`src/rtl/rv_iommu_atr_requester_pkg.sv`:
```
// Shared definitions for the device-side address-translation requester:
// ATS completion status codes, response flag layout, request bundle and slot states.
package rv_iommu_atr_requester_pkg;

  localparam logic [2:0] AtsSuccess = 3'b000;
  localparam logic [2:0] AtsUr      = 3'b001;
  localparam logic [2:0] AtsCrs     = 3'b010;
  localparam logic [2:0] AtsCa      = 3'b100;
  // Never produced by the IOMMU; generated locally when a completion is lost.
  localparam logic [2:0] AtsTimeout = 3'b111;

  localparam int unsigned FlagW       = 0;
  localparam int unsigned FlagR       = 1;
  localparam int unsigned FlagU       = 2;
  localparam int unsigned FlagExe     = 3;
  localparam int unsigned FlagPriv    = 4;
  localparam int unsigned FlagG       = 5;
  localparam int unsigned FlagCxlIo   = 6;
  localparam int unsigned FlagNoSnoop = 7;
  localparam int unsigned FlagSize    = 8;
  localparam int unsigned NumFlags    = 9;

  typedef struct packed {
    logic [51:0] iova;
    logic [23:0] device_id;
    logic [19:0] process_id;
    logic [1:0]  addr_type;
    logic        read_write;
    logic        pid_valid;
    logic        no_write;
    logic        exec_req;
    logic        priv_req;
    logic        tee_req;
  } atr_req_t;

  typedef enum logic [1:0] {
    SlotFree,
    SlotPend,
    SlotStale
  } slot_state_e;

endpackage

```
`src/rtl/rv_iommu_atr_tag_table.sv`:
```
// Per-tag slot tracking: state, stored IOVA and age counter, plus the
// lowest-free and lowest-timed-out priority encoders.
module rv_iommu_atr_tag_table
  import rv_iommu_atr_requester_pkg::*;
#(
  parameter int unsigned NUM_TAGS       = 8,
  parameter int unsigned TIMEOUT_W      = 16,
  parameter int unsigned TIMEOUT_CYCLES = 4096
) (
  input  logic                              clk,
  input  logic                              rst_n,
  input  logic                              alloc_i,
  input  logic [51:0]                       alloc_iova_i,
  output logic                              any_free_o,
  output logic [$clog2(NUM_TAGS)-1:0]       free_idx_o,
  input  logic                              cpl_i,
  input  logic [7:0]                        cpl_tag_i,
  output logic                              cpl_pend_o,
  output logic                              cpl_stale_o,
  output logic [51:0]                       cpl_iova_o,
  input  logic                              to_take_i,
  output logic                              to_valid_o,
  output logic [51:0]                       to_iova_o,
  output logic [$clog2(NUM_TAGS+1)-1:0]     stale_cnt_o
);

  localparam int unsigned IdxW = $clog2(NUM_TAGS);
  localparam int unsigned CntW = $clog2(NUM_TAGS + 1);
  localparam logic [TIMEOUT_W-1:0] AgeLimit = TIMEOUT_W'(TIMEOUT_CYCLES);

  slot_state_e          state_q [NUM_TAGS];
  logic [51:0]          iova_q  [NUM_TAGS];
  logic [TIMEOUT_W-1:0] age_q   [NUM_TAGS];

  logic            cpl_in_range;
  logic [IdxW-1:0] cpl_idx;
  logic [IdxW-1:0] to_idx;

  assign cpl_in_range = 32'(cpl_tag_i) < NUM_TAGS;
  assign cpl_idx      = cpl_tag_i[IdxW-1:0];
  assign cpl_pend_o   = cpl_in_range && (state_q[cpl_idx] == SlotPend);
  assign cpl_stale_o  = cpl_in_range && (state_q[cpl_idx] == SlotStale);
  assign cpl_iova_o   = iova_q[cpl_idx];
  assign to_iova_o    = iova_q[to_idx];

  // Descending scan so the lowest matching index wins.
  always_comb begin
    any_free_o  = 1'b0;
    free_idx_o  = '0;
    to_valid_o  = 1'b0;
    to_idx      = '0;
    stale_cnt_o = '0;
    for (int i = NUM_TAGS - 1; i >= 0; i--) begin
      if (state_q[i] == SlotFree) begin
        any_free_o = 1'b1;
        free_idx_o = IdxW'(i);
      end
      if (state_q[i] == SlotPend && age_q[i] == AgeLimit) begin
        to_valid_o = 1'b1;
        to_idx     = IdxW'(i);
      end
      if (state_q[i] == SlotStale) begin
        stale_cnt_o = stale_cnt_o + CntW'(1);
      end
    end
  end

  // Allocation, completion and timeout always target distinct slots, so their
  // updates never collide within one cycle.
  always_ff @(posedge clk or negedge rst_n) begin
    if (!rst_n) begin
      for (int i = 0; i < NUM_TAGS; i++) begin
        state_q[i] <= SlotFree;
        iova_q[i]  <= '0;
        age_q[i]   <= '0;
      end
    end else begin
      for (int i = 0; i < NUM_TAGS; i++) begin
        if (state_q[i] == SlotPend && age_q[i] != AgeLimit) begin
          age_q[i] <= age_q[i] + TIMEOUT_W'(1);
        end
        if (cpl_i && cpl_in_range && cpl_idx == IdxW'(i) && state_q[i] != SlotFree) begin
          state_q[i] <= SlotFree;
        end
        if (to_take_i && to_idx == IdxW'(i)) begin
          state_q[i] <= SlotStale;
        end
        if (alloc_i && free_idx_o == IdxW'(i)) begin
          state_q[i] <= SlotPend;
          iova_q[i]  <= alloc_iova_i;
          age_q[i]   <= '0;
        end
      end
    end
  end

endmodule

```
`src/rtl/rv_iommu_atr_requester.sv`:
```
// Device-side initiator of the address-translation request/completion protocol:
// tags client requests, tracks them and returns completions or local timeouts.
module rv_iommu_atr_requester
  import rv_iommu_atr_requester_pkg::*;
#(
  parameter int unsigned NUM_TAGS       = 8,
  parameter int unsigned TIMEOUT_W      = 16,
  parameter int unsigned TIMEOUT_CYCLES = 4096
) (
  input  logic                          clk,
  input  logic                          rst_n,
  input  logic [51:0]                   req_iova_i,
  input  logic [23:0]                   req_device_id_i,
  input  logic [19:0]                   req_process_id_i,
  input  logic [1:0]                    req_addr_type_i,
  input  logic                          req_read_write_i,
  input  logic                          req_pid_valid_i,
  input  logic                          req_no_write_i,
  input  logic                          req_exec_req_i,
  input  logic                          req_priv_req_i,
  input  logic                          req_tee_req_i,
  input  logic                          req_valid_i,
  output logic                          req_ready_o,
  output logic [51:0]                   atr_iova_o,
  output logic [23:0]                   atr_device_id_o,
  output logic [19:0]                   atr_process_id_o,
  output logic [1:0]                    atr_addr_type_o,
  output logic                          atr_read_write_o,
  output logic                          atr_pid_valid_o,
  output logic                          atr_no_write_o,
  output logic                          atr_exec_req_o,
  output logic                          atr_priv_req_o,
  output logic                          atr_tee_req_o,
  output logic [7:0]                    atr_tag_o,
  output logic                          atr_irdy_o,
  input  logic                          atr_trdy_i,
  input  logic [2:0]                    atc_status_i,
  input  logic [33:0]                   atc_resp_pa_i,
  input  logic [7:0]                    atc_tag_i,
  input  logic                          atc_size_i,
  input  logic                          atc_no_snoop_i,
  input  logic                          atc_cxl_io_i,
  input  logic                          atc_g_i,
  input  logic                          atc_priv_i,
  input  logic                          atc_exe_i,
  input  logic                          atc_u_i,
  input  logic                          atc_r_i,
  input  logic                          atc_w_i,
  input  logic                          atc_irdy_i,
  output logic                          atc_trdy_o,
  output logic [2:0]                    rsp_status_o,
  output logic [33:0]                   rsp_pa_o,
  output logic [51:0]                   rsp_iova_o,
  output logic [8:0]                    rsp_flags_o,
  output logic                          rsp_valid_o,
  input  logic                          rsp_ready_i,
  output logic                          unexp_tag_o,
  output logic [$clog2(NUM_TAGS+1)-1:0] stale_cnt_o
);

  localparam int unsigned IdxW = $clog2(NUM_TAGS);

  logic            any_free;
  logic [IdxW-1:0] free_idx;
  logic            cpl_pend;
  logic            cpl_stale;
  logic [51:0]     cpl_iova;
  logic            to_valid;
  logic [51:0]     to_iova;

  logic alloc;
  logic cpl_acc;
  logic cpl_load;
  logic to_take;

  atr_req_t      req_in;
  atr_req_t      atr_q;
  logic [7:0]    atr_tag_q;
  logic          atr_irdy_q;

  logic                rsp_valid_q;
  logic [2:0]          rsp_status_q;
  logic [33:0]         rsp_pa_q;
  logic [51:0]         rsp_iova_q;
  logic [NumFlags-1:0] rsp_flags_q;
  logic [NumFlags-1:0] cpl_flags;
  logic                unexp_q;

  assign req_in = '{
    iova:       req_iova_i,
    device_id:  req_device_id_i,
    process_id: req_process_id_i,
    addr_type:  req_addr_type_i,
    read_write: req_read_write_i,
    pid_valid:  req_pid_valid_i,
    no_write:   req_no_write_i,
    exec_req:   req_exec_req_i,
    priv_req:   req_priv_req_i,
    tee_req:    req_tee_req_i
  };

  always_comb begin
    cpl_flags              = '0;
    cpl_flags[FlagW]       = atc_w_i;
    cpl_flags[FlagR]       = atc_r_i;
    cpl_flags[FlagU]       = atc_u_i;
    cpl_flags[FlagExe]     = atc_exe_i;
    cpl_flags[FlagPriv]    = atc_priv_i;
    cpl_flags[FlagG]       = atc_g_i;
    cpl_flags[FlagCxlIo]   = atc_cxl_io_i;
    cpl_flags[FlagNoSnoop] = atc_no_snoop_i;
    cpl_flags[FlagSize]    = atc_size_i;
  end

  assign req_ready_o = any_free && (!atr_irdy_q || atr_trdy_i);
  assign alloc       = req_valid_i && req_ready_o;
  // Deliberately tag-independent: even dropped completions wait for a free response slot.
  assign atc_trdy_o  = !rsp_valid_q || rsp_ready_i;
  assign cpl_acc     = atc_irdy_i && atc_trdy_o;
  assign cpl_load    = cpl_acc && cpl_pend;
  assign to_take     = to_valid && atc_trdy_o && !cpl_load;

  rv_iommu_atr_tag_table #(
    .NUM_TAGS       (NUM_TAGS),
    .TIMEOUT_W      (TIMEOUT_W),
    .TIMEOUT_CYCLES (TIMEOUT_CYCLES)
  ) u_tag_table (
    .clk          (clk),
    .rst_n        (rst_n),
    .alloc_i      (alloc),
    .alloc_iova_i (req_iova_i),
    .any_free_o   (any_free),
    .free_idx_o   (free_idx),
    .cpl_i        (cpl_acc),
    .cpl_tag_i    (atc_tag_i),
    .cpl_pend_o   (cpl_pend),
    .cpl_stale_o  (cpl_stale),
    .cpl_iova_o   (cpl_iova),
    .to_take_i    (to_take),
    .to_valid_o   (to_valid),
    .to_iova_o    (to_iova),
    .stale_cnt_o  (stale_cnt_o)
  );

  always_ff @(posedge clk or negedge rst_n) begin
    if (!rst_n) begin
      atr_q      <= '0;
      atr_tag_q  <= '0;
      atr_irdy_q <= 1'b0;
    end else if (alloc) begin
      atr_q      <= req_in;
      atr_tag_q  <= 8'(free_idx);
      atr_irdy_q <= 1'b1;
    end else if (atr_trdy_i) begin
      atr_irdy_q <= 1'b0;
    end
  end

  always_ff @(posedge clk or negedge rst_n) begin
    if (!rst_n) begin
      rsp_valid_q  <= 1'b0;
      rsp_status_q <= '0;
      rsp_pa_q     <= '0;
      rsp_iova_q   <= '0;
      rsp_flags_q  <= '0;
      unexp_q      <= 1'b0;
    end else begin
      unexp_q <= cpl_acc && !cpl_pend && !cpl_stale;
      if (cpl_load) begin
        rsp_valid_q  <= 1'b1;
        rsp_status_q <= atc_status_i;
        rsp_pa_q     <= atc_resp_pa_i;
        rsp_iova_q   <= cpl_iova;
        rsp_flags_q  <= cpl_flags;
      end else if (to_take) begin
        rsp_valid_q  <= 1'b1;
        rsp_status_q <= AtsTimeout;
        rsp_pa_q     <= '0;
        rsp_iova_q   <= to_iova;
        rsp_flags_q  <= '0;
      end else if (rsp_ready_i) begin
        rsp_valid_q  <= 1'b0;
      end
    end
  end

  assign atr_iova_o       = atr_q.iova;
  assign atr_device_id_o  = atr_q.device_id;
  assign atr_process_id_o = atr_q.process_id;
  assign atr_addr_type_o  = atr_q.addr_type;
  assign atr_read_write_o = atr_q.read_write;
  assign atr_pid_valid_o  = atr_q.pid_valid;
  assign atr_no_write_o   = atr_q.no_write;
  assign atr_exec_req_o   = atr_q.exec_req;
  assign atr_priv_req_o   = atr_q.priv_req;
  assign atr_tee_req_o    = atr_q.tee_req;
  assign atr_tag_o        = atr_tag_q;
  assign atr_irdy_o       = atr_irdy_q;

  assign rsp_valid_o  = rsp_valid_q;
  assign rsp_status_o = rsp_status_q;
  assign rsp_pa_o     = rsp_pa_q;
  assign rsp_iova_o   = rsp_iova_q;
  assign rsp_flags_o  = rsp_flags_q;
  assign unexp_tag_o  = unexp_q;

endmodule

```
`config.mk`:
```
export PLATFORM = asap7
export DESIGN_NAME = rv_iommu_atr_requester
export DESIGN_NICKNAME = d
export VERILOG_FILES = /design/src/rtl/rv_iommu_atr_requester_pkg.sv /design/src/rtl/rv_iommu_atr_tag_table.sv /design/src/rtl/rv_iommu_atr_requester.sv
export SDC_FILE = /design/constraint.sdc
export NUM_CORES = 2
export LEC_CHECK = 0
export ABC_CLOCK_PERIOD_IN_PS = 1143
export BUFFER_PORTS_ARGS = -buffer_cell BUFx4_ASAP7_75t_R
export CORE_UTILIZATION = 49
export CORNER = TC
export CTS_CLUSTER_DIAMETER = 40
export DETAILED_ROUTE_END_ITERATION = 16
export PLACE_DENSITY = 0.71
export SETUP_SLACK_MARGIN = 40.0
export SYNTH_ARGS = -nofsm -noshare
export SYNTH_HDL_FRONTEND = slang
export SYNTH_SLANG_ARGS = --single-unit
```
`constraint.sdc`:
```
# times in ps, capacitances in fF
create_clock -name clk -period 1143 [get_ports clk]
set_input_delay 228.6 -clock clk [delete_from_list [all_inputs] [get_ports clk]]
set_output_delay 228.6 -clock clk [all_outputs]
set_load 5 [all_outputs]
```
==> reports/metrics.csv <==
stage,metric,value,unit
routing,dr_total_vias,51100,
clock_tree,post_cts_resized,0,
timing,tightest_slew,287,ps
synth,yosys.area.top_type,DFFASRHQNx1,
clock_tree,clk_pin_slew,17,ps
synth,synth.most_common_cell,AO21x1,
power_and_ir_drop,p_leak,565,nW
timing,max_freq,1200,MHz
placed_design,post-dp-hpwl,10.7,mm
synth,netlist_top_cells_area,"DFFASRHQNx1 45%, AO21x1 11%, NOR2x1 5.4%, BUFx2 4.8%, AND3x1 4.5%",
placed_design,globalplace.congestion,0.583,
layout,n_antenna_cell,0,
layout,nFillCells,6711,
synth,synth_cells,4670,
routing,viasPerCell,8.74,
clock_tree,htree_levels,2,
layout,drive_gt1_frac,0.220,
placed_design,dp.cells,5766,
setup_path,required,914,ps
setup_path,crit_type,reg -> out,
setup_path,r2r_start,u_tag_table.state_q[8],
setup_path,crit_fanout,6,
synth,synth_comb_area_leader,compound AO/OA/AOI/OAI gates,
timing,relSlewSlack,0.102,
layout,design_area,725,um^2
timing,rsz0062_at_grt,false,
routing,drc_errors,0,
clock_tree,cts_max_path_buffers,3,
floorplanning,core_area,1310,um^2
floorplanning,die_y,38.4,um
synth,ys.flop_type,DFFASRHQNx1,
setup_path,critPathArrivalTime,604,ps
timing,fin_ws,310,ps
routing,wl,18.5,mm
worst_hold_path,hold_start,atr_iova_o[24],
clock_tree,hold_buffers,0,
clock_tree,cts_sinks,768,
placed_design,port_buffers,377,
timing,fin_crit,833,ps
power_and_ir_drop,finalPower,2.73,mW
synth,yosys_warnings,1,
floorplanning,io_pins,383,
timing,hold_viol,0,
power_and_ir_drop,power_per_cell_area,3760,nW/um^2
clock_tree,cts_buffers,44,
timing,slew_violations,0,
layout,instances_no_fill,5849,
placed_design,post-place-ws,366,ps
outcome,status,completed,
grt,overflow,0,
synth,synthArstFlopShare,1.00,
setup_path,crit_start,u_tag_table.state_q[5],
layout,area_growth,11.7,%
timing,finalSetupTns,0,ps
routing,drt_iter0_drc,1410,
floorplanning,rows,134,
clock_tree,cts_tree,built,
floorplanning,initial_core_util,0.494,
synth,syn_area,650,um^2
grt,grt_first_pass_wirelength,26.7,mm
synth,seq_area_frac_synth,0.448,
floorplanning,die_w,38.4,um
routing,wl_per_cell,3.16,um
setup_path,startpoint_type,flip-flop,
synth,synth.distinct_cells,45,
setup_path,endpoint_kind,output port,
grt,grt_max_degree,131,
floorplanning,die_area,1480,um^2
clock_tree,clk_latency,106,ps
timing,setup_viol,0,
synth,synth_seq_cells,768,
power_and_ir_drop,irDropWorstVdd,0.00142,V
layout,nNetsFinal,5645,
timing,clock_skew,12.5,ps
clock_tree,cts_setup_buffers,0,
placed_design,place_area,706,um^2
synth,yosys.area_share.simple,0.226,
routing,dr.pass1.iters,5,
grt,grt_pass1_vias,43300,
synth,synth-xor-area-share,0.00963,
flow_run,max_cap_viol_count,0,
grt,grt_usage,0.144,
timing,period_share,0.729,
synth,synth-compound-area-share,0.243,
synth,synthAdderAreaFrac,0.00114,
clock_tree,cts-root-buf,BUFx8,
worst_hold_path,hp-class,reg -> reg,
routing,drtAntennaViolNets,0,
synth,avgSynthCellArea,0.139,um^2
synth,yosysTopAreaCellShare,0.448,
synth,yosys-top-cells-count,"787 x AO21x1, 768 x DFFASRHQNx1, 426 x BUFx2, 404 x NOR2x1, 337 x AND3x1",
==> kinds of logic (layout without fill, tap and decap cells) <==
family | after synthesis | in the layout
buffers and inverters | 767 | 839
adder cells (fa/ha/maj) | 4 | 4
flip-flops | 768 | 768
other | 2 | 773
AO/OA/AOI/OAI | 1468 | 1468
XOR/XNOR | 39 | 39
AND/OR/NAND/NOR | 1622 | 1622
==> flip-flops by register name (all words and copies together), names as in the netlist, 3 cells and up <==
name                 cells
atr_device_id_o         24
atr_iova_o              52
atr_process_id_o        20
atr_tag_o                3
rsp_flags_o              9
rsp_iova_o              52
rsp_pa_o                34
rsp_status_o             3
u_tag_table.age_q      128
u_tag_table.iova_q     416
u_tag_table.state_q     16
==> worst max-delay path, stage by stage, from the launching register on <==
cell and delay (ps):
DFFASRHQNx1 82, INVx2 27, AND2x2 28, XNOR2x2 36, XNOR2x2 31, FAx1 64, OR3x1 45, FAx1 75
INVx1 34, AOI211x1 20, OAI22x1 22, BUFx4 34
==> per-stage QoR <==
step | hold WS (ps) | util
after floorplan | 68.6 | -
after global placement | 69.6 | 0.537
after detailed placement | 69.5 | 0.537
after CTS | 69.6 | 0.551
after global routing | 70.7 | 0.552
final | 69.0 | 0.552
==> worst paths after layout <==
path                            slack, ps                      to  cells past startpoint
worst max-delay path                  310          stale_cnt_o[2]                     11
worst min-delay path                   69          atr_iova_o[24]                      2
worst max register to register        363          rsp_iova_o[33]                     10
worst min register to register         69          atr_iova_o[24]                      2
min in group asynchronous             130            atr_tag_o[2]                      1
max in group asynchronous             673  u_tag_table.iova_q[74]                      3
==> cell type report <==
| cell class | instances | area (um^2) | share of cell area |
|---|---|---|---|
| clock inverter | 21 | 2.45 | 0.00338 |
| inverter | 322 | 14.2 | 0.0196 |
| timing repair buffer | 436 | 46.3 | 0.0638 |
| sequential | 768 | 291 | 0.401 |
| tie | 773 | 33.8 | 0.0466 |
| tap | 336 | 9.80 | 0.0135 |
| clock buffer | 60 | 16.4 | 0.0227 |
| multi-input combinational | 3133 | 311 | 0.429 |
==> placed cells by master, fill, tap and decap left out, types with 16 or more instances in the layout <==
cell	netlist	final
AO22x1	144	144
AND4x1	125	125
AO31x2	23	23
TIEHIx1	1	768
OAI21x1	60	60
AO21x1	787	787
XOR2x2	23	23
NAND2x1	165	165
OA211x2	219	219
BUFx3	16	34
OA222x2	63	63
AND2x2	230	230
OR2x2	37	37
AOI21x1	63	63
OR3x1	204	204
AND3x1	337	337
BUFx4	0	375
OR4x1	81	81
BUFx16f	0	41
DFFASRHQNx1	768	768
NOR2x1	404	404
OR5x1	16	16
OA21x2	58	58
INVx1	320	317
XNOR2x2	16	16
==> report_power, final <==
| group | switching [mW] | leakage (nW) | internal [mW] |
|---|---|---|---|
| sequential | 0.167 | 139 | 0.953 |
| clock | 0.303 | 28.1 | 0.312 |
| combinational | 0.467 | 398 | 0.524 |
==> per-layer routing <==
| layer | routed length, um | global-route usage |
|---|---|---|
| M4 | 3050 | 0.0499 |
| M2 | 5920 | 0.337 |
| M6 | 1 | 0 |
| M3 | 8960 | 0.296 |
| M7 | 0 | 0 |
| M5 | 523 | 0.0260 |
Note: power is estimated with default switching activity, not from simulation.
